The PDK used here is IHP SG13G2 with a modified .lib file: the timing, capacitance and power values were changed, while the .lef, .gds and wire RC files are unchanged. All results below are for the modified .lib, and differ from what the original PDK gives.

## src/rtl/idx_pkg.sv

```systemverilog
// Shared definitions for the MU0 index-register extension sequencer:
// opcode values, ALU function codes and the sequencer state encoding.
package idx_pkg;

  // Indexed-class opcodes; anything with bit 3 clear is illegal.
  localparam logic [3:0] OP_LDX  = 4'h8;
  localparam logic [3:0] OP_STX  = 4'h9;
  localparam logic [3:0] OP_ADX  = 4'hA;
  localparam logic [3:0] OP_INX  = 4'hB;
  localparam logic [3:0] OP_DEX  = 4'hC;
  localparam logic [3:0] OP_LDAX = 4'hD;
  localparam logic [3:0] OP_STAX = 4'hE;
  localparam logic [3:0] OP_JXZ  = 4'hF;

  // External ALU function select.
  localparam logic [1:0] FS_PASS_B = 2'd0;
  localparam logic [1:0] FS_ADD    = 2'd1;
  localparam logic [1:0] FS_INC    = 2'd2;
  localparam logic [1:0] FS_DEC    = 2'd3;

  // S_INC is only ever entered when IDX_AUTOINC_EN is defined.
  typedef enum logic [2:0] {
    S_IDLE = 3'd0,
    S_EXEC = 3'd1,
    S_MEM  = 3'd2,
    S_WB   = 3'd3,
    S_INC  = 3'd4,
    S_DONE = 3'd5
  } state_t;

  // Legal opcodes are exactly the upper half of the opcode space.
  function automatic logic op_legal(input logic [3:0] op);
    return op[3];
  endfunction

endpackage

```

## src/rtl/idx_seq.sv

```systemverilog
// Index-register instruction sequencer for MU0. Takes one indexed-class
// instruction from the main controller, steps the external index datapath
// through EXEC / MEM / WB (/ INC) and signals completion with done.
// Optional feature macro: IDX_AUTOINC_EN (LDAX/STAX post-increment IDX).
module idx_seq
  import idx_pkg::*;
#(
  parameter int AW = 12
) (
  input  logic       clk,
  input  logic       rst_n,
  input  logic       start,
  input  logic [3:0] opcode,
  input  logic       idx_zero,
  input  logic       mem_ack,
  output logic       busy,
  output logic       done,
  output logic       err,
  output logic       idxce,
  output logic       acce,
  output logic [1:0] alu_fs,
  output logic       alu_asel,
  output logic       alu_bsel,
  output logic       addr_sel,
  output logic       dsel,
  output logic       mem_req,
  output logic       mem_we,
  output logic       pc_load
);

  // The datapath lives outside; AW only has to be wide enough to be useful.
  if (AW < 4) begin : g_aw_chk
    $error("idx_seq: AW must be at least 4");
  end

  state_t     state_q, state_d;
  logic [3:0] op_q, op_d;

  // State and latched opcode; reset aborts any instruction in flight.
  always_ff @(posedge clk or negedge rst_n) begin
    if (!rst_n) begin
      state_q <= S_IDLE;
      op_q    <= 4'h0;
    end else begin
      state_q <= state_d;
      op_q    <= op_d;
    end
  end

  // Next-state logic: opcode decides the path, MEM waits on mem_ack.
  always_comb begin
    state_d = state_q;
    op_d    = op_q;
    case (state_q)
      S_IDLE: begin
        if (start) begin
          op_d = opcode;
          case (opcode)
            OP_LDX, OP_STX, OP_LDAX, OP_STAX: state_d = S_MEM;
            OP_ADX, OP_INX, OP_DEX, OP_JXZ:   state_d = S_EXEC;
            default:                          state_d = S_DONE;
          endcase
        end
      end
      S_EXEC: state_d = S_DONE;
      S_MEM: begin
        if (mem_ack) begin
          case (op_q)
            OP_LDX, OP_LDAX: state_d = S_WB;
`ifdef IDX_AUTOINC_EN
            OP_STAX:         state_d = S_INC;
`endif
            default:         state_d = S_DONE;
          endcase
        end
      end
      S_WB: begin
`ifdef IDX_AUTOINC_EN
        if (op_q == OP_LDAX) state_d = S_INC;
        else                 state_d = S_DONE;
`else
        state_d = S_DONE;
`endif
      end
`ifdef IDX_AUTOINC_EN
      S_INC:  state_d = S_DONE;
`endif
      S_DONE: state_d = S_IDLE;
      default: state_d = S_IDLE;
    endcase
  end

  // Output decode from state and latched opcode (pc_load also sees idx_zero).
  always_comb begin
    busy     = (state_q != S_IDLE);
    done     = 1'b0;
    err      = 1'b0;
    idxce    = 1'b0;
    acce     = 1'b0;
    alu_fs   = FS_PASS_B;
    alu_asel = 1'b0;
    alu_bsel = 1'b0;
    addr_sel = 1'b0;
    dsel     = 1'b0;
    mem_req  = 1'b0;
    mem_we   = 1'b0;
    pc_load  = 1'b0;
    case (state_q)
      S_EXEC: begin
        case (op_q)
          OP_ADX: begin
            alu_fs   = FS_ADD;
            alu_asel = 1'b1;
            alu_bsel = 1'b1;
            idxce    = 1'b1;
          end
          OP_INX: begin
            alu_fs   = FS_INC;
            alu_asel = 1'b1;
            idxce    = 1'b1;
          end
          OP_DEX: begin
            alu_fs   = FS_DEC;
            alu_asel = 1'b1;
            idxce    = 1'b1;
          end
          OP_JXZ:  pc_load = idx_zero;
          default: ;
        endcase
      end
      S_MEM: begin
        mem_req = 1'b1;
        case (op_q)
          OP_LDX: addr_sel = 1'b0;
          OP_STX: begin
            mem_we   = 1'b1;
            addr_sel = 1'b0;
            dsel     = 1'b1;
          end
          OP_LDAX: begin
            // Effective address IR + IDX is formed by the ALU.
            alu_fs   = FS_ADD;
            alu_asel = 1'b1;
            alu_bsel = 1'b1;
            addr_sel = 1'b1;
          end
          OP_STAX: begin
            alu_fs   = FS_ADD;
            alu_asel = 1'b1;
            alu_bsel = 1'b1;
            addr_sel = 1'b1;
            mem_we   = 1'b1;
            dsel     = 1'b0;
          end
          default: ;
        endcase
      end
      S_WB: begin
        alu_fs   = FS_PASS_B;
        alu_bsel = 1'b0;
        if (op_q == OP_LDAX) acce  = 1'b1;
        else                 idxce = 1'b1;
      end
`ifdef IDX_AUTOINC_EN
      S_INC: begin
        // Runs after the access, so the address used the old IDX.
        alu_fs   = FS_INC;
        alu_asel = 1'b1;
        idxce    = 1'b1;
      end
`endif
      S_DONE: begin
        done = 1'b1;
        err  = !op_legal(op_q);
      end
      default: ;
    endcase
  end

endmodule

```

## config.mk

```make
export PLATFORM = ihp-sg13g2
export DESIGN_NAME = idx_seq
export DESIGN_NICKNAME = d
export VERILOG_FILES = /design/src/rtl/idx_pkg.sv /design/src/rtl/idx_seq.sv
export SDC_FILE = /design/constraint.sdc
export NUM_CORES = 1
export LEC_CHECK = 0
export ABC_CLOCK_PERIOD_IN_PS = 800
export BUFFER_PORTS_ARGS = -buffer_cell sg13g2_buf_2
export CORE_AREA = 25 25 88 91
export DETAILED_ROUTE_END_ITERATION = 16
export DIE_AREA = 0 0 113 116
export LIB_FILES = /design/modified/sg13g2_stdcell_typ_1p20V_25C.lib
export SKIP_LAST_GASP = 1
export SLEW_MARGIN = 20
export SYNTH_ARGS = -nofsm -noshare
export SYNTH_HDL_FRONTEND = slang
export SYNTH_SLANG_ARGS = --single-unit
```

## constraint.sdc

```tcl
create_clock -name clk -period 0.8 [get_ports clk]
set_input_delay 0.04 -clock clk [delete_from_list [all_inputs] [get_ports clk]]
set_output_delay 0.04 -clock clk [all_outputs]
set_load 0.01 [all_outputs]
```

## ihp-sg13g2_excerpts/config.mk

```make
# Excerpt of ihp-sg13g2/config.mk
# A value set with ?= is a default, which the design's own settings replace.
export DONT_USE_CELLS += \
sg13g2_lgcp_1 \
sg13g2_sighold \
sg13g2_slgcp_1 \
sg13g2_dfrbp_2
export CORE_MARGIN ?= 17.5
export PLACE_DENSITY ?= 0.65
export MIN_ROUTING_LAYER    ?= Metal2
export MAX_ROUTING_LAYER    ?= Metal5
```

## ihp-sg13g2_excerpts/tech.lef

```lef
# Excerpt of ihp-sg13g2/lef/sg13g2_tech.lef
LAYER Metal1
  TYPE ROUTING ;
  DIRECTION HORIZONTAL ;
  PITCH 0.42 ;
  WIDTH 0.16 ;
END Metal1
LAYER Metal2
  TYPE ROUTING ;
  DIRECTION VERTICAL ;
  PITCH 0.48 ;
  WIDTH 0.20 ;
END Metal2
LAYER Metal3
  TYPE ROUTING ;
  DIRECTION HORIZONTAL ;
  PITCH 0.42 ;
  WIDTH 0.20 ;
END Metal3
LAYER Metal4
  TYPE ROUTING ;
  DIRECTION VERTICAL ;
  PITCH 0.48 ;
  WIDTH 0.20 ;
END Metal4
LAYER Metal5
  TYPE ROUTING ;
  DIRECTION HORIZONTAL ;
  PITCH 0.42 ;
  WIDTH 0.20 ;
END Metal5
# Excerpt of ihp-sg13g2/lef/sg13g2_stdcell.lef
SITE CoreSite
  CLASS CORE ;
  SIZE 0.48 BY 3.78 ;
END CoreSite
```

## ihp-sg13g2_excerpts/setRC.tcl

```tcl
# Excerpt of ihp-sg13g2/setRC.tcl
# kohm/um and pF/um, for estimates until the routed wires are extracted.
set_layer_rc -layer Metal2 -resistance 2.53519E-03 -capacitance 1.69121E-04
set_layer_rc -layer Metal3 -resistance 1.54329E-03 -capacitance 1.82832E-04
set_layer_rc -layer Metal4 -resistance 6.31424E-04 -capacitance 1.66454E-04
set_layer_rc -layer Metal5 -resistance 6.84051E-04 -capacitance 8.57431E-05
set_wire_rc -signal -resistance 2.07259E-03 -capacitance 1.73072E-04
set_wire_rc -clock -resistance 2.48603E-03 -capacitance 1.44812E-04
```

## ihp-sg13g2_excerpts/modified/cells.lib

```liberty
/* modified .lib: these are not the original PDK's values */
/* An excerpt, not the whole library; the values are the modified ones that the flow read. It holds,
   for a selection of cell families, the type with the most instances after synthesis. It also
   covers part of the worst setup path after synthesis. Some of that path's arcs have their delay
   table, with only the index points near the path's slews and loads. Where several tables fit an
   arc's edges, the slowest sets its delay; tables that set no delay on this path are left out.
   Further tables are examples, with their first few index points only. Everything else is left out.
   */
/* /design/modified/sg13g2_stdcell_typ_1p20V_25C.lib (modified) */
library (sg13g2_stdcell_typ_1p20V_25C) {
  delay_model : table_lookup;
  capacitive_load_unit (1,pf);
  leakage_power_unit : "1pW";
  time_unit : "1ns";
  voltage_unit : "1V";
  nom_voltage : 1.2;
  power_lut_template (POWER_7x7ds1) {
    variable_1 : input_transition_time;
    variable_2 : total_output_net_capacitance;
  }
  lu_table_template (TIMING_DELAY_7x7ds1) {
    variable_1 : input_net_transition;
    variable_2 : total_output_net_capacitance;
  }
  power_lut_template (passive_POWER_7x1ds1) {
    variable_1 : input_transition_time;
  }
  cell (sg13g2_a21oi_1) {
    area : 9.072;
    cell_leakage_power : 114.477;
    pin (Y) {
      direction : "output";
      function : "!((A1*A2)+B1)";
      internal_power () {
        related_pin : "B1";
        rise_power (POWER_7x7ds1) {
          index_1 ("0.0186, 0.0966");
          index_2 ("0.001, 0.0234");
          values ( \
            "0.00194021, 0.00232732", \
            "0.00188878, 0.00211201" \
          );
        }
      }
    }
    pin (A1) {
      direction : "input";
      capacitance : 0.00355643;
    }
    pin (A2) {
      direction : "input";
      capacitance : 0.0035984;
    }
    pin (B1) {
      direction : "input";
      capacitance : 0.00339638;
    }
  }
  cell (sg13g2_a221oi_1) {
    area : 14.5152;
    pin (Y) {
      direction : "output";
      function : "!((A1*A2)+(B1*B2)+C1)";
      timing () {
        related_pin : "A1";
        timing_sense : negative_unate;
        timing_type : combinational;
        when : "(A2 * B1 * !B2 * !C1)";
        cell_rise (TIMING_DELAY_7x7ds1) {
          index_1 ("0.0186, 0.0966");
          index_2 ("0.001, 0.0234");
          values ( \
            "0.108926, 0.313497", \
            "0.13784, 0.344556" \
          );
        }
      }
    }
    pin (A1) {
      direction : "input";
      capacitance : 0.00350053;
    }
    pin (A2) {
      direction : "input";
      capacitance : 0.00354291;
    }
    pin (B1) {
      direction : "input";
      capacitance : 0.00345095;
    }
    pin (B2) {
      direction : "input";
      capacitance : 0.0035643;
    }
    pin (C1) {
      direction : "input";
      capacitance : 0.00336996;
    }
  }
  cell (sg13g2_and2_1) {
    area : 9.072;
    cell_leakage_power : 136.234;
    pin (X) {
      direction : "output";
      function : "(A*B)";
      timing () {
        related_pin : "A";
        timing_sense : positive_unate;
        timing_type : combinational;
        cell_rise (TIMING_DELAY_7x7ds1) {
          index_1 ("0.0186, 0.0966, 0.174");
          index_2 ("0.001, 0.0234");
          values ( \
            "0.0742532, 0.151292", \
            "0.110306, 0.188434", \
            "0.133964, 0.213018" \
          );
        }
      }
    }
    pin (A) {
      direction : "input";
      capacitance : 0.0030765;
    }
    pin (B) {
      direction : "input";
      capacitance : 0.00306871;
    }
  }
  cell (sg13g2_buf_1) {
    area : 7.2576;
    cell_leakage_power : 163.269;
    pin (X) {
      direction : "output";
      function : "A";
      timing () {
        related_pin : "A";
        timing_sense : positive_unate;
        timing_type : combinational;
        cell_rise (TIMING_DELAY_7x7ds1) {
          index_1 ("0.0186, 0.0966");
          index_2 ("0.001, 0.0234, 0.039");
          values ( \
            "0.0337966, 0.0784142, 0.108046", \
            "0.0564225, 0.101475, 0.131155" \
          );
        }
      }
    }
    pin (A) {
      direction : "input";
      capacitance : 0.00341772;
    }
  }
  cell (sg13g2_dfrbpq_1) {
    area : 48.9888;
    cell_leakage_power : 464.57;
    pin (Q) {
      direction : "output";
      function : "IQ";
      timing () {
        related_pin : "CLK";
        timing_sense : non_unate;
        timing_type : rising_edge;
        cell_rise (TIMING_DELAY_7x7ds1) {
          index_1 ("0.0186, 0.0966");
          index_2 ("0.0234, 0.039");
          values ( \
            "0.13958, 0.166869", \
            "0.163612, 0.190974" \
          );
        }
      }
    }
    pin (CLK) {
      direction : "input";
      capacitance : 0.00276968;
      internal_power () {
        rise_power (passive_POWER_7x1ds1) {
          index_1 ("0.0186, 0.0966");
          values ( \
            "0.0106049, 0.0102341" \
          );
        }
      }
    }
    pin (D) {
      direction : "input";
      capacitance : 0.00141962;
    }
    pin (RESET_B) {
      direction : "input";
      capacitance : 0.00508666;
    }
    ff (IQ,IQN) {
      clear : "RESET_B'";
      clocked_on : "CLK";
      next_state : "D";
    }
  }
  cell (sg13g2_inv_1) {
    area : 5.4432;
    cell_leakage_power : 74.3438;
    pin (Y) {
      direction : "output";
      function : "!(A)";
      timing () {
        related_pin : "A";
        timing_sense : negative_unate;
        timing_type : combinational;
        cell_rise (TIMING_DELAY_7x7ds1) {
          index_1 ("0.0186, 0.0966, 0.174");
          index_2 ("0.001, 0.0234, 0.039");
          values ( \
            "0.0197421, 0.081501, 0.123012", \
            "0.0382401, 0.122284, 0.165448", \
            "0.0474809, 0.154589, 0.202788" \
          );
        }
      }
    }
    pin (A) {
      direction : "input";
      capacitance : 0.0042725;
    }
  }
  cell (sg13g2_mux2_1) {
    area : 18.144;
    cell_leakage_power : 436.02;
    pin (X) {
      direction : "output";
      function : "(!S*A0)+(S*A1)";
      timing () {
        related_pin : "A0";
        timing_sense : positive_unate;
        timing_type : combinational;
        cell_rise (TIMING_DELAY_7x7ds1) {
          index_1 ("0.0186, 0.0966, 0.174");
          index_2 ("0.001, 0.0234, 0.039");
          values ( \
            "0.0528785, 0.100146, 0.129856", \
            "0.0766482, 0.124138, 0.153913", \
            "0.0928234, 0.140911, 0.170782" \
          );
        }
      }
    }
    pin (A0) {
      direction : "input";
      capacitance : 0.00411521;
    }
    pin (A1) {
      direction : "input";
      capacitance : 0.00426922;
    }
    pin (S) {
      direction : "input";
      capacitance : 0.00747446;
    }
  }
  cell (sg13g2_nand2_1) {
    area : 7.2576;
    cell_leakage_power : 68.2463;
    pin (Y) {
      direction : "output";
      function : "!(A*B)";
      internal_power () {
        related_pin : "B";
        rise_power (POWER_7x7ds1) {
          index_1 ("0.0186, 0.0966, 0.174");
          index_2 ("0.001, 0.0234, 0.039");
          values ( \
            "0.00187979, 0.00202197, 0.00199818", \
            "0.00173278, 0.00189078, 0.00189579", \
            "0.00184489, 0.00183136, 0.00186712" \
          );
        }
      }
    }
    pin (A) {
      direction : "input";
      capacitance : 0.0031168;
    }
    pin (B) {
      direction : "input";
      capacitance : 0.00321637;
    }
  }
  cell (sg13g2_nand3b_1) {
    area : 12.7008;
    pin (Y) {
      direction : "output";
      function : "!(!A_N*B*C)";
      timing () {
        related_pin : "B";
        timing_sense : negative_unate;
        timing_type : combinational;
        cell_fall (TIMING_DELAY_7x7ds1) {
          index_1 ("0.0186, 0.0966, 0.174");
          index_2 ("0.001, 0.0234");
          values ( \
            "0.0506083, 0.173178", \
            "0.0729251, 0.203345", \
            "0.0882143, 0.231336" \
          );
        }
      }
    }
    pin (A_N) {
      direction : "input";
      capacitance : 0.00240036;
    }
    pin (B) {
      direction : "input";
      capacitance : 0.00321094;
    }
    pin (C) {
      direction : "input";
      capacitance : 0.00322903;
    }
  }
  cell (sg13g2_nor2_1) {
    area : 7.2576;
    pin (Y) {
      direction : "output";
      function : "!(A+B)";
      timing () {
        related_pin : "B";
        timing_sense : negative_unate;
        timing_type : combinational;
        cell_fall (TIMING_DELAY_7x7ds1) {
          index_1 ("0.0186, 0.0966, 0.174");
          index_2 ("0.001, 0.0234");
          values ( \
            "0.0162346, 0.054568", \
            "0.0319654, 0.0886379", \
            "0.0403623, 0.114076" \
          );
        }
      }
    }
    pin (A) {
      direction : "input";
      capacitance : 0.00349678;
    }
    pin (B) {
      direction : "input";
      capacitance : 0.00335692;
    }
  }
  cell (sg13g2_nor3_1) {
    area : 9.072;
    cell_leakage_power : 88.4282;
    pin (Y) {
      direction : "output";
      function : "!(A+B+C)";
    }
    pin (A) {
      direction : "input";
      capacitance : 0.00346263;
    }
    pin (B) {
      direction : "input";
      capacitance : 0.0034756;
    }
    pin (C) {
      direction : "input";
      capacitance : 0.00333357;
    }
  }
  cell (sg13g2_o21ai_1) {
    area : 9.072;
    cell_leakage_power : 162.099;
    pin (Y) {
      direction : "output";
      function : "!((A1+A2)*B1)";
      timing () {
        related_pin : "A1";
        timing_sense : negative_unate;
        timing_type : combinational;
        cell_rise (TIMING_DELAY_7x7ds1) {
          index_1 ("0.0186, 0.0966");
          index_2 ("0.001, 0.0234");
          values ( \
            "0.046789, 0.156539", \
            "0.0667438, 0.179222" \
          );
        }
      }
    }
    pin (A1) {
      direction : "input";
      capacitance : 0.00465274;
    }
    pin (A2) {
      direction : "input";
      capacitance : 0.00461003;
    }
    pin (B1) {
      direction : "input";
      capacitance : 0.00442929;
    }
  }
  cell (sg13g2_or2_2) {
    area : 10.8864;
    cell_leakage_power : 147.945;
    pin (X) {
      direction : "output";
      function : "(A+B)";
      timing () {
        related_pin : "A";
        timing_sense : positive_unate;
        timing_type : combinational;
        cell_rise (TIMING_DELAY_7x7ds1) {
          index_1 ("0.0186, 0.0966, 0.174");
          index_2 ("0.001, 0.0468");
          values ( \
            "0.04727, 0.0981128", \
            "0.0767666, 0.128155", \
            "0.0969164, 0.149826" \
          );
        }
      }
    }
    pin (A) {
      direction : "input";
      capacitance : 0.00348765;
    }
    pin (B) {
      direction : "input";
      capacitance : 0.00324275;
    }
  }
  cell (sg13g2_xnor2_1) {
    area : 14.5152;
    cell_leakage_power : 188.924;
    pin (Y) {
      direction : "output";
      function : "!(A^B)";
      timing () {
        related_pin : "A";
        timing_sense : positive_unate;
        timing_type : combinational;
        when : "B";
        cell_rise (TIMING_DELAY_7x7ds1) {
          index_1 ("0.0966, 0.174");
          index_2 ("0.001, 0.0234");
          values ( \
            "0.0966363, 0.160772", \
            "0.116348, 0.181516" \
          );
        }
      }
    }
    pin (A) {
      direction : "input";
      capacitance : 0.00803916;
    }
    pin (B) {
      direction : "input";
      capacitance : 0.00727628;
    }
  }
}
```

(results with the modified .lib)
# Cells and area after synthesis, for the excerpt's cell types
# synth_cell_usage
cell,count,total_area_um2
nand2_1,9,65.3
dfrbpq_1,7,342.9
a21oi_1,6,54.4
nor3_1,6,54.4
inv_1,5,27.2
nand3b_1,4,50.8
o21ai_1,4,36.3
xnor2_1,3,43.5
nor2_1,3,21.8
mux2_1,2,36.3
and2_1,2,18.1
a221oi_1,1,14.5
or2_2,1,10.9
buf_1,1,7.3
other types (11),19,208.6
total,73,992.4

# Slew, load and delay along the worst setup path after synthesis
# No wires, ideal clock.
# synth_launch
path_kind,register to register
launch_clk_at_ns,0.0000
# synth_path_arcs
cell,arc,edges,input_transition_ns,fanout,output_load_pF,arc_delay_ns
dfrbpq_1,CLK to Q,rise to rise,0.0000,9,0.0370,0.1576
xnor2_1,A to Y,rise to rise,0.0992,1,0.0033,0.1040
nand3b_1,B to Y,rise to fall,0.0662,2,0.0071,0.0988
a221oi_1,A1 to Y,fall to rise,0.0800,1,0.0034,0.1542
nor2_1,B to Y,rise to fall,0.1159,1,0.0014,0.0352
# synth_capture
t_arrival_ns,0.5497
t_required_ns,0.7252
slack_ns,0.1755

(results with the modified .lib)
==> metrics.md <==
| Metric | Value |
|---|---|
| Status | `finished clean` |
| Post-synth top area cell | `dfrbpq_1` |
| Worst slew pin tran | `between 0.1 and 0.15 ns` |
| Row count | `17` |
| Die area | `around 13000 um2` |
| FF+latch count, synth | `7` |
| Hold WC Path Type | `in -> reg` |
| Pwr dens | `between 1000 and 1500 nW/um2` |
| CTS HTree Levels | `1` |
| Die Height | `between 100 and 150 um` |
| Post-DRT Antenna Nets | `0` |
| Layout net count | `approximately 120` |
| Multi-input logic area | `around 650 um2` |
| Sequential area share after synthesis | `between 30% and 40%` |
| Register area | `around 350 um2` |
| First-pass GRT wire length | `approximately 3.8 mm` |
| Critical Path Source Type | `flip-flop` |
| Period utilisation layout | `approximately 94%` |
| Yosys warnings | `1` |
| Ant diodes | `0` |
| GRT Total Usage | `under 10%` |
| Area share of the largest cell type after synthesis | `between 30 and 40%` |
| Lkg Pwr | `~0.23 uW` |
| IO Count | `23` |
| Synth unique cells | `25` |
| Total core area | `4010 um2` |
| Commonest non-fill, non-tap cell in the layout | `buf_2` |
| Netlist Area Pre-Place | `approximately 990 um2` |
| Final GP Congestion | `a little under 0.5` |
| Clk buf depth | `2` |
| Post-Syn Area per Cell | `roughly 14 um2` |
| Setup Skew | `~0.0032 ns` |
| Initial antenna violation count | `0` |
| Area Growth Syn to Fin | `33.45%` |
| Final worst slack | `around 0.046 ns` |
| CTS root buf | `buf_2` |
| Gate Count Post-Synth | `73` |
| Maximum VDD drop | `between 6 and 7 mV` |
| DRC Markers | `0` |
| Vias in the first global route | `roughly 590` |
| Vias per cell | `5.215` |
| Final Critical Period | `between 0.7 and 0.8 ns` |
| Total clock buffers created by CTS | `3` |
| Commonest non-fill, non-tap cells in the layout | `buf_2, buf_1, nand2_1` |
| Slew Viols, Final | `0` |
| Max Fclk | `around 1300 MHz` |
| Max-fanout violation count | `0` |
| Vias | `around 560` |
| RSZ-0062 raised after global routing | `true` |
| Layout cell share with drive strength beyond 1 | `between 30% and 40%` |
| Syn Nets | `82` |
| DP HPWL | `approximately 1.9 mm` |
| Crit. End Element | `primary output` |
| Initial Utilization | `between 20% and 30%` |
| CTS sink cnt | `7` |
| Clk slew on worst S/H paths | `around 0.030 ns` |
| Final Hold Fails | `0` |
| Worst Path Arrival | `0.71 ns` |
| Worst skew pair latency | `around 0.10 ns` |
| CTS tree | `done` |
| Tapcells | `0` |
| Final Hold Slack | `between 0.07 and 0.08 ns` |
| Final core utilization | `between 30% and 40%` |
| Post-Place Cells | `99` |
| Final Setup Violations | `0` |
| Max Cap Viol | `0` |
| Port Buffer Count | `22` |
| WL/cell | `approximately 22 um` |
| Kind of critical path | `reg -> out` |
| Fillers | `roughly 290` |
| Die Wd | `about 110 um` |
| Place WS | `0.1171 ns` |
| Grt ovf | `0` |
| Crit path max fanout | `5` |
| CP required | `roughly 0.76 ns` |
| Detailed Routing Iterations Pass 1 | `4` |
| Layout Cells excl Fill | `about 110` |
| DRT Wirelength | `2.407 mm` |
| Initial DRC Count | `36` |
| Main area contributors after synthesis | `dfrbpq_1, nand2_1, a21oi_1` |
| Slew Limit Headroom | `94.96%` |
| Largest net degree at the start of global routing | `9` |
[cell families after synthesis]
family,count (synthesis),synth area share (%)
AO/OA/AOI/OAI,13,12.98
XOR/XNOR,3,4.388
buffers and inverters,6,3.474
flip-flops,7,34.55
multiplexers,3,5.667
AND/OR/NAND/NOR,41,38.94
[worst paths after layout]
| kind | end | slack, ns | depth (start not counted) | from |
|---|---|---|---|---|
| min in group asynchronous | state_q[2]$_DFFE_PN0P_ | 0.09 | 1 | rst_n |
| hold reg to reg | state_q[2]$_DFFE_PN0P_ | 0.19 | 1 | state_q[2]$_DFFE_PN0P_ |
| setup reg to reg | state_q[2]$_DFFE_PN0P_ | 0.16 | 4 | op_q[2]$_DFFE_PN0P_ |
| hold / removal | op_q[0]$_DFFE_PN0P_ | 0.07 | 2 | opcode[0] |
| setup / recovery | alu_bsel | 0.05 | 5 | op_q[1]$_DFFE_PN0P_ |
| max in group asynchronous | op_q[2]$_DFFE_PN0P_ | 0.70 | 1 | rst_n |
[worst max-delay path: stages, from the launching register on]
cell,delay (ns)
dfrbpq_1,0.15
nor2b_2,0.11
nor2b_1,0.11
nand2_1,0.07
a21oi_1,0.09
buf_2,0.07
[synth_stat cells]
library cell / n
a21o_1: 1
a21oi_1: 6
a221oi_1: 1
a22oi_1: 1
and2_1: 2
and2_2: 1
and3_1: 1
buf_1: 1
dfrbpq_1: 7
inv_1: 5
mux2_1: 2
mux2_2: 1
nand2_1: 9
nand2b_1: 5
nand3_1: 1
nand3b_1: 4
nor2_1: 3
nor2_2: 1
nor2b_1: 5
nor3_1: 6
nor4_2: 1
o21ai_1: 4
or2_1: 1
or2_2: 1
xnor2_1: 3
[through the flow]
stage | total power (uW) | instance area (um2) | TNS (ns)
6_report | 1929 | 1325 | 0
3_5_place_dp | 1653 | 1221 | 0
3_3_place_gp | 1641 | 1221 | 0
4_1_cts | 1831 | 1256 | 0
5_1_grt | 2086 | 1325 | -0.05920
2_1_floorplan | 1383 | 992.5 | 0
[metal layers]
layer | up-vias | wire length, um | GRT usage (%)
Metal2 | 238 | 1481 | 6.962
Metal4 | 0 | 0 | 0
Metal1 | 320 | - | -
Metal3 | 0 | 926 | 4.003
Metal5 | - | 0 | 0
[power by group]
group	internal, uW	switching [uW]	total [uW]
Combinational	438	473	912
Sequential	672	178	850
Clock	83.8	83.4	167
[area by class of cell]
class,instances,area share [%]
clock buffers,4,2.603
inverters,5,2.055
multi-input cells,60,48.77
repair buffers,31,20.27
flip-flops and latches,7,26.30
[flip-flops by register name (all words and copies together) (netlist names)]
signal,cells
state_q,3
op_q,4
[timing repair]
item                                    in CTS  in global routing
gates resized for setup                      0                 11
setup buffers                                0                  4
hold buffers                                 0                  0
endpoints found under the setup margin       2                  8
pin swaps                                    1                  3
Note: power is estimated with default switching activity, not from simulation.
